==> src/rtl/transceiver_spi_arbiter.sv <==
// Round-robin arbiter sharing one SPI byte engine among N_REQ requesters.
// Grants lock for a multi-byte transaction framed under one SPI_SEL, with gap and watchdog.
module transceiver_spi_arbiter #(
  parameter int N_REQ          = 3,
  parameter int TIMEOUT_CYCLES = 255,
  parameter int GAP_CYCLES     = 4,
  parameter int CNT_W          = 8
) (
  input  logic                 CLK_48MHZ,
  input  logic                 RESET,
  input  logic [N_REQ-1:0]     REQ,
  input  logic [8*N_REQ-1:0]   TX_DATA,
  input  logic [N_REQ-1:0]     LAST,
  output logic [N_REQ-1:0]     GNT,
  output logic [N_REQ-1:0]     ACK,
  output logic [7:0]           RX_DATA,
  output logic [N_REQ-1:0]     TIMEOUT_ERR,
  output logic                 SPI_SEL,
  output logic                 SPI_START,
  output logic [7:0]           SPI_TX_BYTE,
  input  logic                 SPI_BUSY,
  input  logic                 SPI_DONE,
  input  logic [7:0]           SPI_RX_BYTE,
  output logic [2:0]           DBG_STATE
);

  // Handshake: a requester holds REQ with TX_DATA/LAST until its ACK pulse;
  // the byte engine takes SPI_START only while !SPI_BUSY and answers with SPI_DONE.
  localparam int OW = (N_REQ > 1) ? $clog2(N_REQ) : 1;

  typedef enum logic [2:0] {
    S_IDLE      = 3'd0,
    S_ISSUE     = 3'd1,
    S_WAIT_DONE = 3'd2,
    S_HOLD      = 3'd3,
    S_RELEASE   = 3'd4
  } state_t;

  state_t             r_state;
  logic [OW-1:0]      r_last_owner;
  logic [7:0]         r_byte;
  logic               r_last;
  logic [CNT_W-1:0]   r_cnt;
  logic [N_REQ-1:0]   r_gnt;
  logic [N_REQ-1:0]   r_ack;
  logic [N_REQ-1:0]   r_terr;
  logic [7:0]         r_rx;
  logic               r_sel;
  logic               r_start;
  logic [7:0]         r_tx_byte;

  logic [OW-1:0]      w_sel;
  logic [OW-1:0]      w_cand;
  logic               w_found;
  logic [OW-1:0]      w_mux_idx;
  logic [7:0]         w_tx_mux;
  logic [N_REQ-1:0]   w_one;

  assign w_one = {{(N_REQ-1){1'b0}}, 1'b1};

  // First requester searching upward from last_owner+1, wrapping.
  always_comb begin
    w_sel   = '0;
    w_cand  = '0;
    w_found = 1'b0;
    for (int k = 1; k <= N_REQ; k++) begin
      w_cand = OW'((int'(r_last_owner) + k) % N_REQ);
      if (!w_found && REQ[w_cand]) begin
        w_found = 1'b1;
        w_sel   = w_cand;
      end
    end
  end

  // In IDLE the candidate is loaded; afterwards the owner is last_owner.
  assign w_mux_idx = (r_state == S_IDLE) ? w_sel : r_last_owner;

  always_comb begin
    w_tx_mux = '0;
    for (int k = 0; k < N_REQ; k++) begin
      if (OW'(k) == w_mux_idx) w_tx_mux = TX_DATA[k*8 +: 8];
    end
  end

  always_ff @(posedge CLK_48MHZ) begin
    if (RESET) begin
      r_state      <= S_IDLE;
      r_last_owner <= OW'(N_REQ-1);
      r_byte       <= '0;
      r_last       <= 1'b0;
      r_cnt        <= '0;
      r_gnt        <= '0;
      r_ack        <= '0;
      r_terr       <= '0;
      r_rx         <= '0;
      r_sel        <= 1'b0;
      r_start      <= 1'b0;
      r_tx_byte    <= '0;
    end else begin
      r_start <= 1'b0;
      r_ack   <= '0;
      r_terr  <= '0;
      case (r_state)
        S_IDLE: begin
          if (w_found) begin
            r_gnt        <= w_one << w_sel;
            r_sel        <= 1'b1;
            r_byte       <= w_tx_mux;
            r_last       <= LAST[w_sel];
            r_last_owner <= w_sel;
            r_state      <= S_ISSUE;
          end
        end
        S_ISSUE: begin
          if (!SPI_BUSY) begin
            r_start   <= 1'b1;
            r_tx_byte <= r_byte;
            r_state   <= S_WAIT_DONE;
          end
        end
        S_WAIT_DONE: begin
          // A DONE coinciding with our own START pulse belongs to no byte of ours.
          if (SPI_DONE && !r_start) begin
            r_ack <= r_gnt;
            r_rx  <= SPI_RX_BYTE;
            r_cnt <= '0;
            if (r_last) begin
              r_gnt   <= '0;
              r_sel   <= 1'b0;
              r_state <= S_RELEASE;
            end else begin
              r_state <= S_HOLD;
            end
          end
        end
        S_HOLD: begin
          if (!(|r_ack) && |(REQ & r_gnt)) begin
            r_byte  <= w_tx_mux;
            r_last  <= LAST[r_last_owner];
            r_state <= S_ISSUE;
          end else if (r_cnt == CNT_W'(TIMEOUT_CYCLES-1)) begin
            r_terr  <= r_gnt;
            r_gnt   <= '0;
            r_sel   <= 1'b0;
            r_cnt   <= '0;
            r_state <= S_RELEASE;
          end else begin
            r_cnt <= r_cnt + 1'b1;
          end
        end
        S_RELEASE: begin
          if (r_cnt == CNT_W'(GAP_CYCLES-1)) r_state <= S_IDLE;
          else                               r_cnt   <= r_cnt + 1'b1;
        end
        default: r_state <= S_IDLE;
      endcase
    end
  end

  assign GNT         = r_gnt;
  assign ACK         = r_ack;
  assign RX_DATA     = r_rx;
  assign TIMEOUT_ERR = r_terr;
  assign SPI_SEL     = r_sel;
  assign SPI_START   = r_start;
  assign SPI_TX_BYTE = r_tx_byte;
  assign DBG_STATE   = r_state;

endmodule

==> config.mk <==
export PLATFORM = asap7
export DESIGN_NAME = transceiver_spi_arbiter
export DESIGN_NICKNAME = d
export VERILOG_FILES = /design/src/rtl/transceiver_spi_arbiter.sv
export SDC_FILE = /design/constraint.sdc
export NUM_CORES = 1
export LEC_CHECK = 0
export ABC_AREA = 0
export ABC_CLOCK_PERIOD_IN_PS = 275
export BUFFER_PORTS_ARGS = -buffer_cell BUFx2_ASAP7_75t_R
export CORE_UTILIZATION = 49
export CORNER = TC
export DETAILED_ROUTE_END_ITERATION = 6
export GPL_ROUTABILITY_DRIVEN = 0
export GPL_TIMING_DRIVEN = 0
export PLACE_DENSITY = 0.78
export RECOVER_POWER = 25
export SLEW_MARGIN = 40
export SYNTH_ARGS = -nofsm -noshare
export SYNTH_HDL_FRONTEND = slang
export SYNTH_SLANG_ARGS = --single-unit
==> constraint.sdc <==
# times in ps, capacitances in fF
create_clock -name CLK_48MHZ -period 275 [get_ports CLK_48MHZ]
set_input_delay 55 -clock CLK_48MHZ [delete_from_list [all_inputs] [get_ports CLK_48MHZ]]
set_output_delay 55 -clock CLK_48MHZ [all_outputs]
set_load 0.5 [all_outputs]
==> results of run 1 <==
-- power by group through the flow --
stage          combinational, W  sequential [W]  clock (W)
2_1_floorplan          0.000245        0.000309          0
6_report               0.000340        0.000299   0.000100
4_1_cts                0.000317        0.000299   0.000101
5_1_grt                0.000357        0.000301   0.000108
3_3_place_gp           0.000297        0.000311          0
3_5_place_dp           0.000299        0.000311          0
-- repair_timing --
item	CTS	global route
pin swaps	6	7
endpoints found under the setup margin	21	19
hold buffers	0	0
cloned	1	1
setup buffers	10	12
gates resized for setup	7	9
-- cell families after synthesis --
family | after synthesis | synth area share [%]
flops | 49 | 37.40
xor+xnor | 7 | 2.977
compound gates | 76 | 23.74
simple gates | 101 | 26.30
buf+inv | 63 | 9.580
-- layout make-up --
cell class              instances  area (µm²)
clock inverters                 1     0.07290
plain buffers                  11       1.225
clock buffers                   6      0.5686
multi-input cells             185       20.67
well taps                      64       1.866
inverters                      52       2.595
fillers                       393       27.60
flip-flops and latches         49       14.35
repair buffers                 93       7.100
-- per-stage QoR --
| step | instances | utilization [%] | hold slack (ps) | setup TNS, ps |
|---|---|---|---|---|
| 2_1_floorplan | 296 | - | 51.39 | 0 |
| 3_3_place_gp | 430 | 59.39 | 55.13 | -217.2 |
| 3_5_place_dp | 430 | 59.39 | 54.38 | -218.2 |
| 4_1_cts | 448 | 61.85 | 18.52 | -43.73 |
| 5_1_grt | 461 | 63.71 | 15.10 | -131.0 |
| 6_report | 461 | 63.71 | 19.60 | -35.70 |
-- worst max-delay path, cell delays in order, from the launching register on --
cell and delay (ps):
DFFHQNx1 74, OR4x1 43, OR5x1 46, NAND2x1 21, OA211x2 31, AND5x1 37
OA21x2 23
-- worst max path at each step --
stage | slack (ps) | start | cells after the start | to
2_1_floorplan | 1 | r_cnt[5]$_SDFFE_PP0P_ | 6 | DBG_STATE[2]$_SDFFE_PP0P_
3_3_place_gp | -20 | SPI_DONE | 8 | r_cnt[7]$_SDFFE_PP0P_
3_5_place_dp | -21 | SPI_DONE | 8 | r_cnt[7]$_SDFFE_PP0P_
4_1_cts | -7 | r_cnt[1]$_SDFFE_PP0P_ | 6 | DBG_STATE[2]$_SDFFE_PP0P_
5_1_grt | -15 | r_cnt[1]$_SDFFE_PP0P_ | 6 | DBG_STATE[2]$_SDFFE_PP0P_
6_report | -11 | r_cnt[1]$_SDFFE_PP0P_ | 6 | DBG_STATE[2]$_SDFFE_PP0P_
-- layout by cell type (no fill, tap or decap), drive strengths merged --
cell type	count
BUF	110
INV	53
DFFHQN	49
AND2	25
OA211	21
AO21	18
OR3	16
NOR2	15
AND3	14
NAND2	11
AND4	9
OA21	8
XNOR2	7
AO222	6
OAI21	6
OAI22	5
AOI21	4
AO221	3
OR4	3
OR2	3
NAND3	2
AOI211	2
AND5	2
AO211	1
AO22	1
OR5	1
OA22	1
AO32	1
-- flip-flops by register name, indices dropped and copies added, names as in the netlist, 3 cells and up --
signal       cells
DBG_STATE        3
TIMEOUT_ERR      3
r_byte           8
SPI_TX_BYTE      8
RX_DATA          8
ACK              3
GNT              3
r_cnt            8
-- layer usage --
metal,up-vias,routed length (µm),GRT usage [%]
M2,1566,299,18.29
M3,156,338,14.25
M7,-,0,0
M4,44,70,2.977
M6,0,0,0
M5,0,39,2.540
M1,1222,-,-
==> metrics.cfg, run 1 <==
[timing]
max_slew.worst_pin.slew_ps=67.57
period_needed_ps=286.2
slew_viol_final=0
final_hold_viol_count=0
fmax_mhz=3493
fin_crit_sh_pct=104.1
worst_slack_ps=-11.25
slew_headroom_pct=78.88
finalClockSkew_ps=6.727
rsz0062_at_grt=yes
setup_violations=12

[critical_path]
crit_fanout=3
crit_path_end_kind=flop
cp-start-kind=flop
reg2regPathDepth=6
reg2reg_to=DBG_STATE[2]$_SDFFE_PP0P_
worstReg2RegStart=r_cnt[1]$_SDFFE_PP0P_
rrSetupSlack_ps=-11
critPathRequiredTime_ps=321
criticalPathCategory=flop to flop
crit_arrival_ps=332

[run]
maxCapViolations=0

[finish]
drive_above_1_share_pct=52.39
fin_area_um2=48.45
nets=439
area_delta_synth_final_pct=26.83
diodes=0

[power_and_ir_drop]
powerDensity_nw_per_um2=15240
p_seq_share_pct=40.5
switching_share_pct=33.70
power.leakage_nw=48.00
clockPowerShare_pct=13.6
power_w=0.0007382
peakVddDrop_uv=3470
switching_power_w=0.0002488
p_int_w=0.0004894
pwr-share-comb_pct=46.0

[route]
drt_pre_antenna_iters=3
num_vias=2988
ant_nets=0
drc=0
wire_per_inst_um=1.623
routed_wl_um=748
drt-vias-per-instance=6.482
drt_iter0_drc=87

[logic_synthesis]
synth_top_area_share_pct=37.40
netlist_instances=296
synth_ff_type=DFFHQNx1
netlist_top_cells_count=DFFHQNx1, INVx1, OA211x2
postSynthAreaPerCell_um2=0.1291
syn-num-nets=338
syn_area_um2=38.20
synthDistinctLibCells=42
synth_area_leaders=DFFHQNx1, OA211x2, INVx1
yosysMostFrequentCell=DFFHQNx1
seq_area_frac_synth_pct=37.40
async_reset_ff_share_pct=0
ys_warn_count=1
synth_top_cell_by_area=DFFHQNx1
ys_ff_latch=49

[clocking]
clock_path_buffers=2
clk_latency_ps=57
htreeDepth=2
cts_tree=built
cts_root_buffer=BUFx2
path_clk_slew_ps=43
clock_sinks=49
cts_made_buffers=5

[die]
pin_count=72
initial_core_util_pct=50.23
die_w_um=10.83
rows=32
design.core.area_um2=76.05
fp.dieH_um=10.83
die_area_um2=117.3

[grt]
grt_use_total_pct=7.758
grt_pass1_vias=2743
grt_pass1_wl_um=1179
grt_max_degree=15
overflow=0

[min_path]
min_path_type=input pin to flop
min_to=r_byte[7]$_SDFFE_PP0P_
min-delay-start=TX_DATA[23]
hold_path_depth=2

[placed_design]
port_buffers=70
placed_cell_area_um2=45.17
hpwl_um=567.2
place_ws_ps=-21.31

[run_status]
status=complete, but fails checks
violations=setup timing

Power figures use the tool's default switching activity.
==> inputs of run 2 (changes only) <==
--- a/config.mk
+++ b/config.mk
@@ -8,6 +8,7 @@
 export ABC_AREA = 0
 export ABC_CLOCK_PERIOD_IN_PS = 275
 export BUFFER_PORTS_ARGS = -buffer_cell BUFx2_ASAP7_75t_R
+export CORE_MARGIN = 2
 export CORE_UTILIZATION = 49
 export CORNER = TC
 export DETAILED_ROUTE_END_ITERATION = 6
==> metrics.cfg, run 2 (same netlist as run 1, synthesis figures left out) <==
[timing]
slew_headroom_pct=78.64  ; was 78.88%
fin_crit_sh_pct=104.8  ; was 104.1%
max_slew.worst_pin.slew_ps=68.36  ; was 67.57 ps
worst_slack_ps=-13.26  ; was -11.25 ps
slew_viol_final=0  ; unchanged
finalClockSkew_ps=6.381  ; was 6.727 ps
final_hold_viol_count=0  ; unchanged
fmax_mhz=3469  ; was 3493 MHz
rsz0062_at_grt=yes  ; unchanged
setup_violations=14  ; was 12
period_needed_ps=288.3  ; was 286.2 ps

[finish]
drive_above_1_share_pct=54.26  ; was 52.39%
final_common_cell=BUFx2  ; unchanged
diodes=0  ; unchanged
final_cell_mix=BUFx2, DFFHQNx1, INVx1  ; unchanged
instances_no_fill=475  ; was 461
nFillCells=380  ; was 393
area_delta_synth_final_pct=32.14  ; was 26.83%
nets=452  ; was 439
fin_area_um2=50.48  ; was 48.45 µm²

[route]
ant_nets=0  ; unchanged
routed_wl_um=895  ; was 748 µm
drc=0  ; unchanged
drt_pre_antenna_iters=3  ; unchanged
drt_iter0_drc=129  ; was 87
drt-vias-per-instance=6.709  ; was 6.482
wire_per_inst_um=1.884  ; was 1.623 µm
num_vias=3187  ; was 2988

[clocking]
cts_made_buffers=5  ; unchanged
clock_sinks=49  ; unchanged
holdBufCountCts=0  ; unchanged
htreeDepth=2  ; unchanged
clk_latency_ps=59  ; was 57 ps
cts_root_buffer=BUFx2  ; unchanged
clock_path_buffers=2  ; unchanged
cts_tree=built  ; unchanged
path_clk_slew_ps=46  ; was 43 ps

[run_status]
status=complete, but fails checks  ; unchanged
violations=setup timing  ; unchanged

[power_and_ir_drop]
peakVddDrop_uv=4422  ; was 3470 µV
powerDensity_nw_per_um2=16020  ; was 15240 nW/µm²
power.leakage_nw=51.88  ; was 48.00 nW

[critical_path]
worstReg2RegStart=r_cnt[1]$_SDFFE_PP0P_  ; unchanged
cp-startpoint=r_cnt[1]$_SDFFE_PP0P_  ; unchanged
slowest_stage=DFFHQNx1  ; unchanged
critPathRequiredTime_ps=327  ; was 321 ps
worstPathCellList=OR4x1 -> OR5x1 -> NAND2x1 -> OA211x2 -> AND5x1 -> OA21x2  ; unchanged
cp-start-kind=flop  ; unchanged
crit_path_end_kind=flop  ; unchanged
critPathBufInv=0  ; unchanged
critical-path-top-delay-family=simple AND/OR/NAND/NOR gates  ; unchanged
crit_fanout=3  ; unchanged
criticalPathCategory=flop to flop  ; unchanged
worst_path_largest_cell_delay_ps=68  ; was 74 ps
crit_arrival_ps=340  ; was 332 ps

[grt]
grt_pass1_wl_um=1344  ; was 1179 µm
overflow=0  ; unchanged
grt_max_degree=17  ; was 15
grt_pass1_vias=2806  ; was 2743
grt_use_total_pct=6.154  ; was 7.758%

[min_path]
min-delay-start=TX_DATA[21]  ; was TX_DATA[23]
min_path_type=input pin to flop  ; unchanged

[die]
initial_core_util_pct=50.54  ; was 50.23%
design.core.area_um2=75.58  ; was 76.05 µm²
pin_count=72  ; unchanged
rows=32  ; unchanged
fp.dieH_um=12.83  ; was 10.83 µm
die_area_um2=164.6  ; was 117.3 µm²
die_w_um=12.83  ; was 10.83 µm

[placed_design]
place_ws_ps=-20.56  ; was -21.31 ps
port_buffers=70  ; unchanged
hpwl_um=661.4  ; was 567.2 µm
dp.cells=430  ; unchanged
placed_cell_area_um2=45.17  ; unchanged

[run]
maxCapViolations=0  ; unchanged

[run 2: cell types whose count changed in the layout (fill, tap and decap cells not counted), sizes merged]
cell	previous run	this run
OAI22	5	4
AO211	1	2
BUF	110	124
[run 2: through the flow]
step | power (W) | utilization, % | setup TNS [ps] | hold slack, ps
global placement | 0.0006097 | 59.76 | -226.2 | 53.69
finish | 0.0008087 | 66.78 | -57.29 | 16.16
detailed placement | 0.0006126 | 59.76 | -244.3 | 53.19
CTS | 0.0007760 | 64.41 | -8.840 | 15.39
floorplan | 0.0005540 | - | 0 | 51.39
global route | 0.0008363 | 66.78 | -147.4 | 12.11
[run 2: metal layers]
layer	GRT usage (%)	up-vias	wire length, µm
M4	2.223	53	78
M5	2.525	0	58
M6	0	0	0
M2	13.69	1672	355
M1	-	1249	-
M3	11.60	213	402
M7	0	-	0
[run 2: path summary, 6_finish.rpt]
path	end	slack, ps	cells after the start
setup reg to reg	DBG_STATE[2]$_SDFFE_PP0P_	-13	6
hold / removal	r_byte[5]$_SDFFE_PP0P_	16	2
setup / recovery	DBG_STATE[2]$_SDFFE_PP0P_	-13	6
hold reg to reg	SPI_SEL$_SDFFE_PP0P_	52	1
[run 2: final cells by class]
class / count / area [µm²] / area share [%]
timing repair buffer: 107 / 8.602 / 17.04
clock buffer: 7 / 1.006 / 1.993
multi-input combinational: 185 / 20.82 / 41.25
tap: 64 / 1.866 / 3.697
inverter: 52 / 2.581 / 5.113
clock inverter: 1 / 0.1166 / 0.2311
buffer: 10 / 1.137 / 2.253
sequential: 49 / 14.35 / 28.42
[run 2: worst register-to-register path, stage by stage (launching register included)]
cell and delay [ps]:
DFFHQNx1 68, OR4x1 42, OR5x1 53, NAND2x1 23
OA211x2 36, AND5x1 38, OA21x2 22
[run 2: power by group]
part | internal [W] | switching (W) | total [W]
Clock | 0.0000725 | 0.0000720 | 0.000144
Combinational | 0.000192 | 0.000175 | 0.000367
Sequential | 0.000278 | 0.0000190 | 0.000297
Total | 0.000543 | 0.000266 | 0.000809
[run 2: what timing repair did]
action                                  4_1_cts  5_1_grt
cloned                                        0        2
pin swaps                                    11       22
setup buffers                                23       14
gates resized for setup                      12        8
endpoints found under the setup margin       21       18
==> inputs of run 3 (changes only) <==
--- a/config.mk
+++ b/config.mk
@@ -8,6 +8,7 @@
 export ABC_AREA = 0
 export ABC_CLOCK_PERIOD_IN_PS = 275
 export BUFFER_PORTS_ARGS = -buffer_cell BUFx2_ASAP7_75t_R
+export CORE_ASPECT_RATIO = 1.1
 export CORE_MARGIN = 2
 export CORE_UTILIZATION = 49
 export CORNER = TC
==> constraint.sdc (replaced) <==
# times in ps, capacitances in fF
create_clock -name CLK_48MHZ -period 275 [get_ports CLK_48MHZ]
set_input_delay 27.5 -clock CLK_48MHZ [delete_from_list [all_inputs] [get_ports CLK_48MHZ]]
set_output_delay 27.5 -clock CLK_48MHZ [all_outputs]
set_load 0.5 [all_outputs]
==> metrics.cfg, run 3 (same netlist as run 1, synthesis figures left out) <==
[die]
fp.dieH_um=13.26  ; was 12.83 µm
design.core.area_um2=74.10  ; was 75.58 µm²
initial_core_util_pct=51.55  ; was 50.54%
rows=33  ; was 32
pin_count=72  ; unchanged
die_w_um=12.42  ; was 12.83 µm
die_area_um2=164.7  ; was 164.6 µm²

[finish]
multiInputGateArea_um2=21.36  ; was 20.82 µm²
register_area_um2=14.33  ; was 14.35 µm²
final_common_cell=BUFx2  ; unchanged
drive_above_1_share_pct=56.05  ; was 54.26%
final_cell_mix=BUFx2, DFFHQNx1, INVx1  ; unchanged
instances_no_fill=496  ; was 475
postLayoutCoreUtil_pct=70.70  ; was 66.78%
nFillCells=389  ; was 380
area_delta_synth_final_pct=37.14  ; was 32.14%
diodes=0  ; unchanged
nets=471  ; was 452

[route]
drt_iter0_drc=67  ; was 129
wl_m4_um=108  ; was 78 µm
wl_m2_um=324  ; was 355 µm
wire_per_inst_um=1.847  ; was 1.884 µm
ant_nets=0  ; unchanged
drt-vias-per-instance=6.442  ; was 6.709
num_vias=3195  ; was 3187
route.m3.wl_um=427  ; was 402 µm
drc=0  ; unchanged
drt_pre_antenna_iters=3  ; unchanged
routed_wl_um=916  ; was 895 µm

[critical_path]
worst_path_largest_cell_delay_ps=70  ; was 68 ps
path_depth=6  ; unchanged
criticalPathCategory=flop to flop  ; unchanged
reg2regPathDepth=6  ; unchanged
critPathRequiredTime_ps=326  ; was 327 ps
slowest_stage=DFFHQNx1  ; unchanged
crit_path_end_kind=flop  ; unchanged
worstPathCellList=OR4x1 -> OR5x1 -> NAND2x1 -> OA211x2 -> AND5x1 -> OA21x2  ; unchanged
crit_fanout=4  ; was 3
critPathBufInv=0  ; unchanged
critical-path-top-delay-family=simple AND/OR/NAND/NOR gates  ; unchanged
cp-start-kind=flop  ; unchanged
crit_arrival_ps=331  ; was 340 ps

[grt]
grt_max_degree=16  ; was 17
grt_use_total_pct=6.330  ; was 6.154%
overflow=0  ; unchanged
grt_pass1_vias=2921  ; was 2806
grt_pass1_wl_um=1378  ; was 1344 µm

[clocking]
cts_made_buffers=5  ; unchanged
cts_tree=built  ; unchanged
path_clk_slew_ps=47  ; was 46 ps
clk_latency_ps=58  ; was 59 ps
clock_sinks=49  ; unchanged
clock_path_buffers=2  ; unchanged
htreeDepth=2  ; unchanged
cts_root_buffer=BUFx2  ; unchanged

[run_status]
status=complete, but fails checks  ; unchanged
violations=setup timing  ; unchanged

[run]
maxCapViolations=0  ; unchanged

[timing]
fmax_mhz=3570  ; was 3469 MHz
worst_slack_ps=-5.086  ; was -13.26 ps
fin_crit_sh_pct=101.8  ; was 104.8%
final_hold_viol_count=0  ; unchanged
rsz0062_at_grt=yes  ; unchanged
setup_violations=1  ; was 14
slew_viol_final=0  ; unchanged
period_needed_ps=280.1  ; was 288.3 ps
slew_headroom_pct=74.52  ; was 78.64%
max_slew.worst_pin.slew_ps=81.53  ; was 68.36 ps
finalClockSkew_ps=6.722  ; was 6.381 ps

[min_path]
hold_path_depth=3  ; was 2
min_path_type=input pin to flop  ; unchanged

[placed_design]
dp.cells=432  ; was 430
port_buffers=70  ; unchanged
hpwl_um=652.9  ; was 661.4 µm

[power_and_ir_drop]
powerDensity_nw_per_um2=15890  ; was 16020 nW/µm²
power.leakage_nw=53.45  ; was 51.88 nW
peakVddDrop_uv=4759  ; was 4422 µV

-- run 3: changes by cell type in the layout (fill, tap and decap cells not counted), sizes merged --
cell,before,now
BUF,124,143
INV,53,52
OAI22,4,5
-- run 3: final cells by class --
type | instances | area share, %
buffer | 11 | 2.338
clock buffer | 8 | 2.310
inverter | 52 | 4.898
multi-input combinational | 186 | 40.77
sequential | 49 | 27.36
tap | 66 | 3.674
timing repair buffer | 124 | 18.65
-- run 3: timing repair --
action                     CTS  global route
setup endpoints to repair   21            19
setup buffers               22            14
cloned                       1             3
hold endpoints to repair    16             0
pin swaps                    8            20
resized for setup            8            12
hold buffers                16             0
-- run 3: per-stage QoR --
step	total power, W	setup slack [ps]	hold WS (ps)	setup TNS (ps)	area, µm²
6_report	0.0008323	-5.086	4.622	-5.086	52.39
4_1_cts	0.0007843	-3.036	4.346	-3.036	50.08
3_5_place_dp	0.0006115	-17.03	54.37	-223.8	45.23
5_1_grt	0.0008597	-11.77	1.001	-47.48	52.39
2_1_floorplan	0.0005540	1.011	41.36	0	38.20
3_3_place_gp	0.0006092	-17.06	53.20	-208.1	45.23
-- run 3: worst paths after layout --
check / start / to / slack (ps)
hold / removal: TX_DATA[22] / r_byte[6]$_SDFFE_PP0P_ / 5
hold reg to reg: SPI_SEL$_SDFFE_PP0P_ / SPI_SEL$_SDFFE_PP0P_ / 54
setup / recovery: r_cnt[5]$_SDFFE_PP0P_ / DBG_STATE[2]$_SDFFE_PP0P_ / -5
setup reg to reg: r_cnt[5]$_SDFFE_PP0P_ / DBG_STATE[2]$_SDFFE_PP0P_ / -5
-- run 3: tightest hold or removal path: cells and delay by family --
family,cells,cell delay (ps)
AO/OA/AOI/OAI,1,25
buffers and inverters,2,32
-- run 3: power by group --
| group | total (W) | leakage (nW) | internal (W) | switching (W) |
|---|---|---|---|---|
| Sequential | 0.000296 | 11.0 | 0.000278 | 0.0000182 |
| Clock | 0.000155 | 1.67 | 0.0000850 | 0.0000698 |
| Combinational | 0.000382 | 40.7 | 0.000203 | 0.000179 |
-- run 3: metal layers --
layer / track usage [%] / vias up / part of all wire [%]
M1: - / 1290 / -
M2: 12.96 / 1639 / 35
M3: 12.19 / 211 / 47
M4: 3.139 / 55 / 12
M5: 2.756 / 0 / 6.1
M6: 0 / 0 / 0
M7: 0 / - / 0
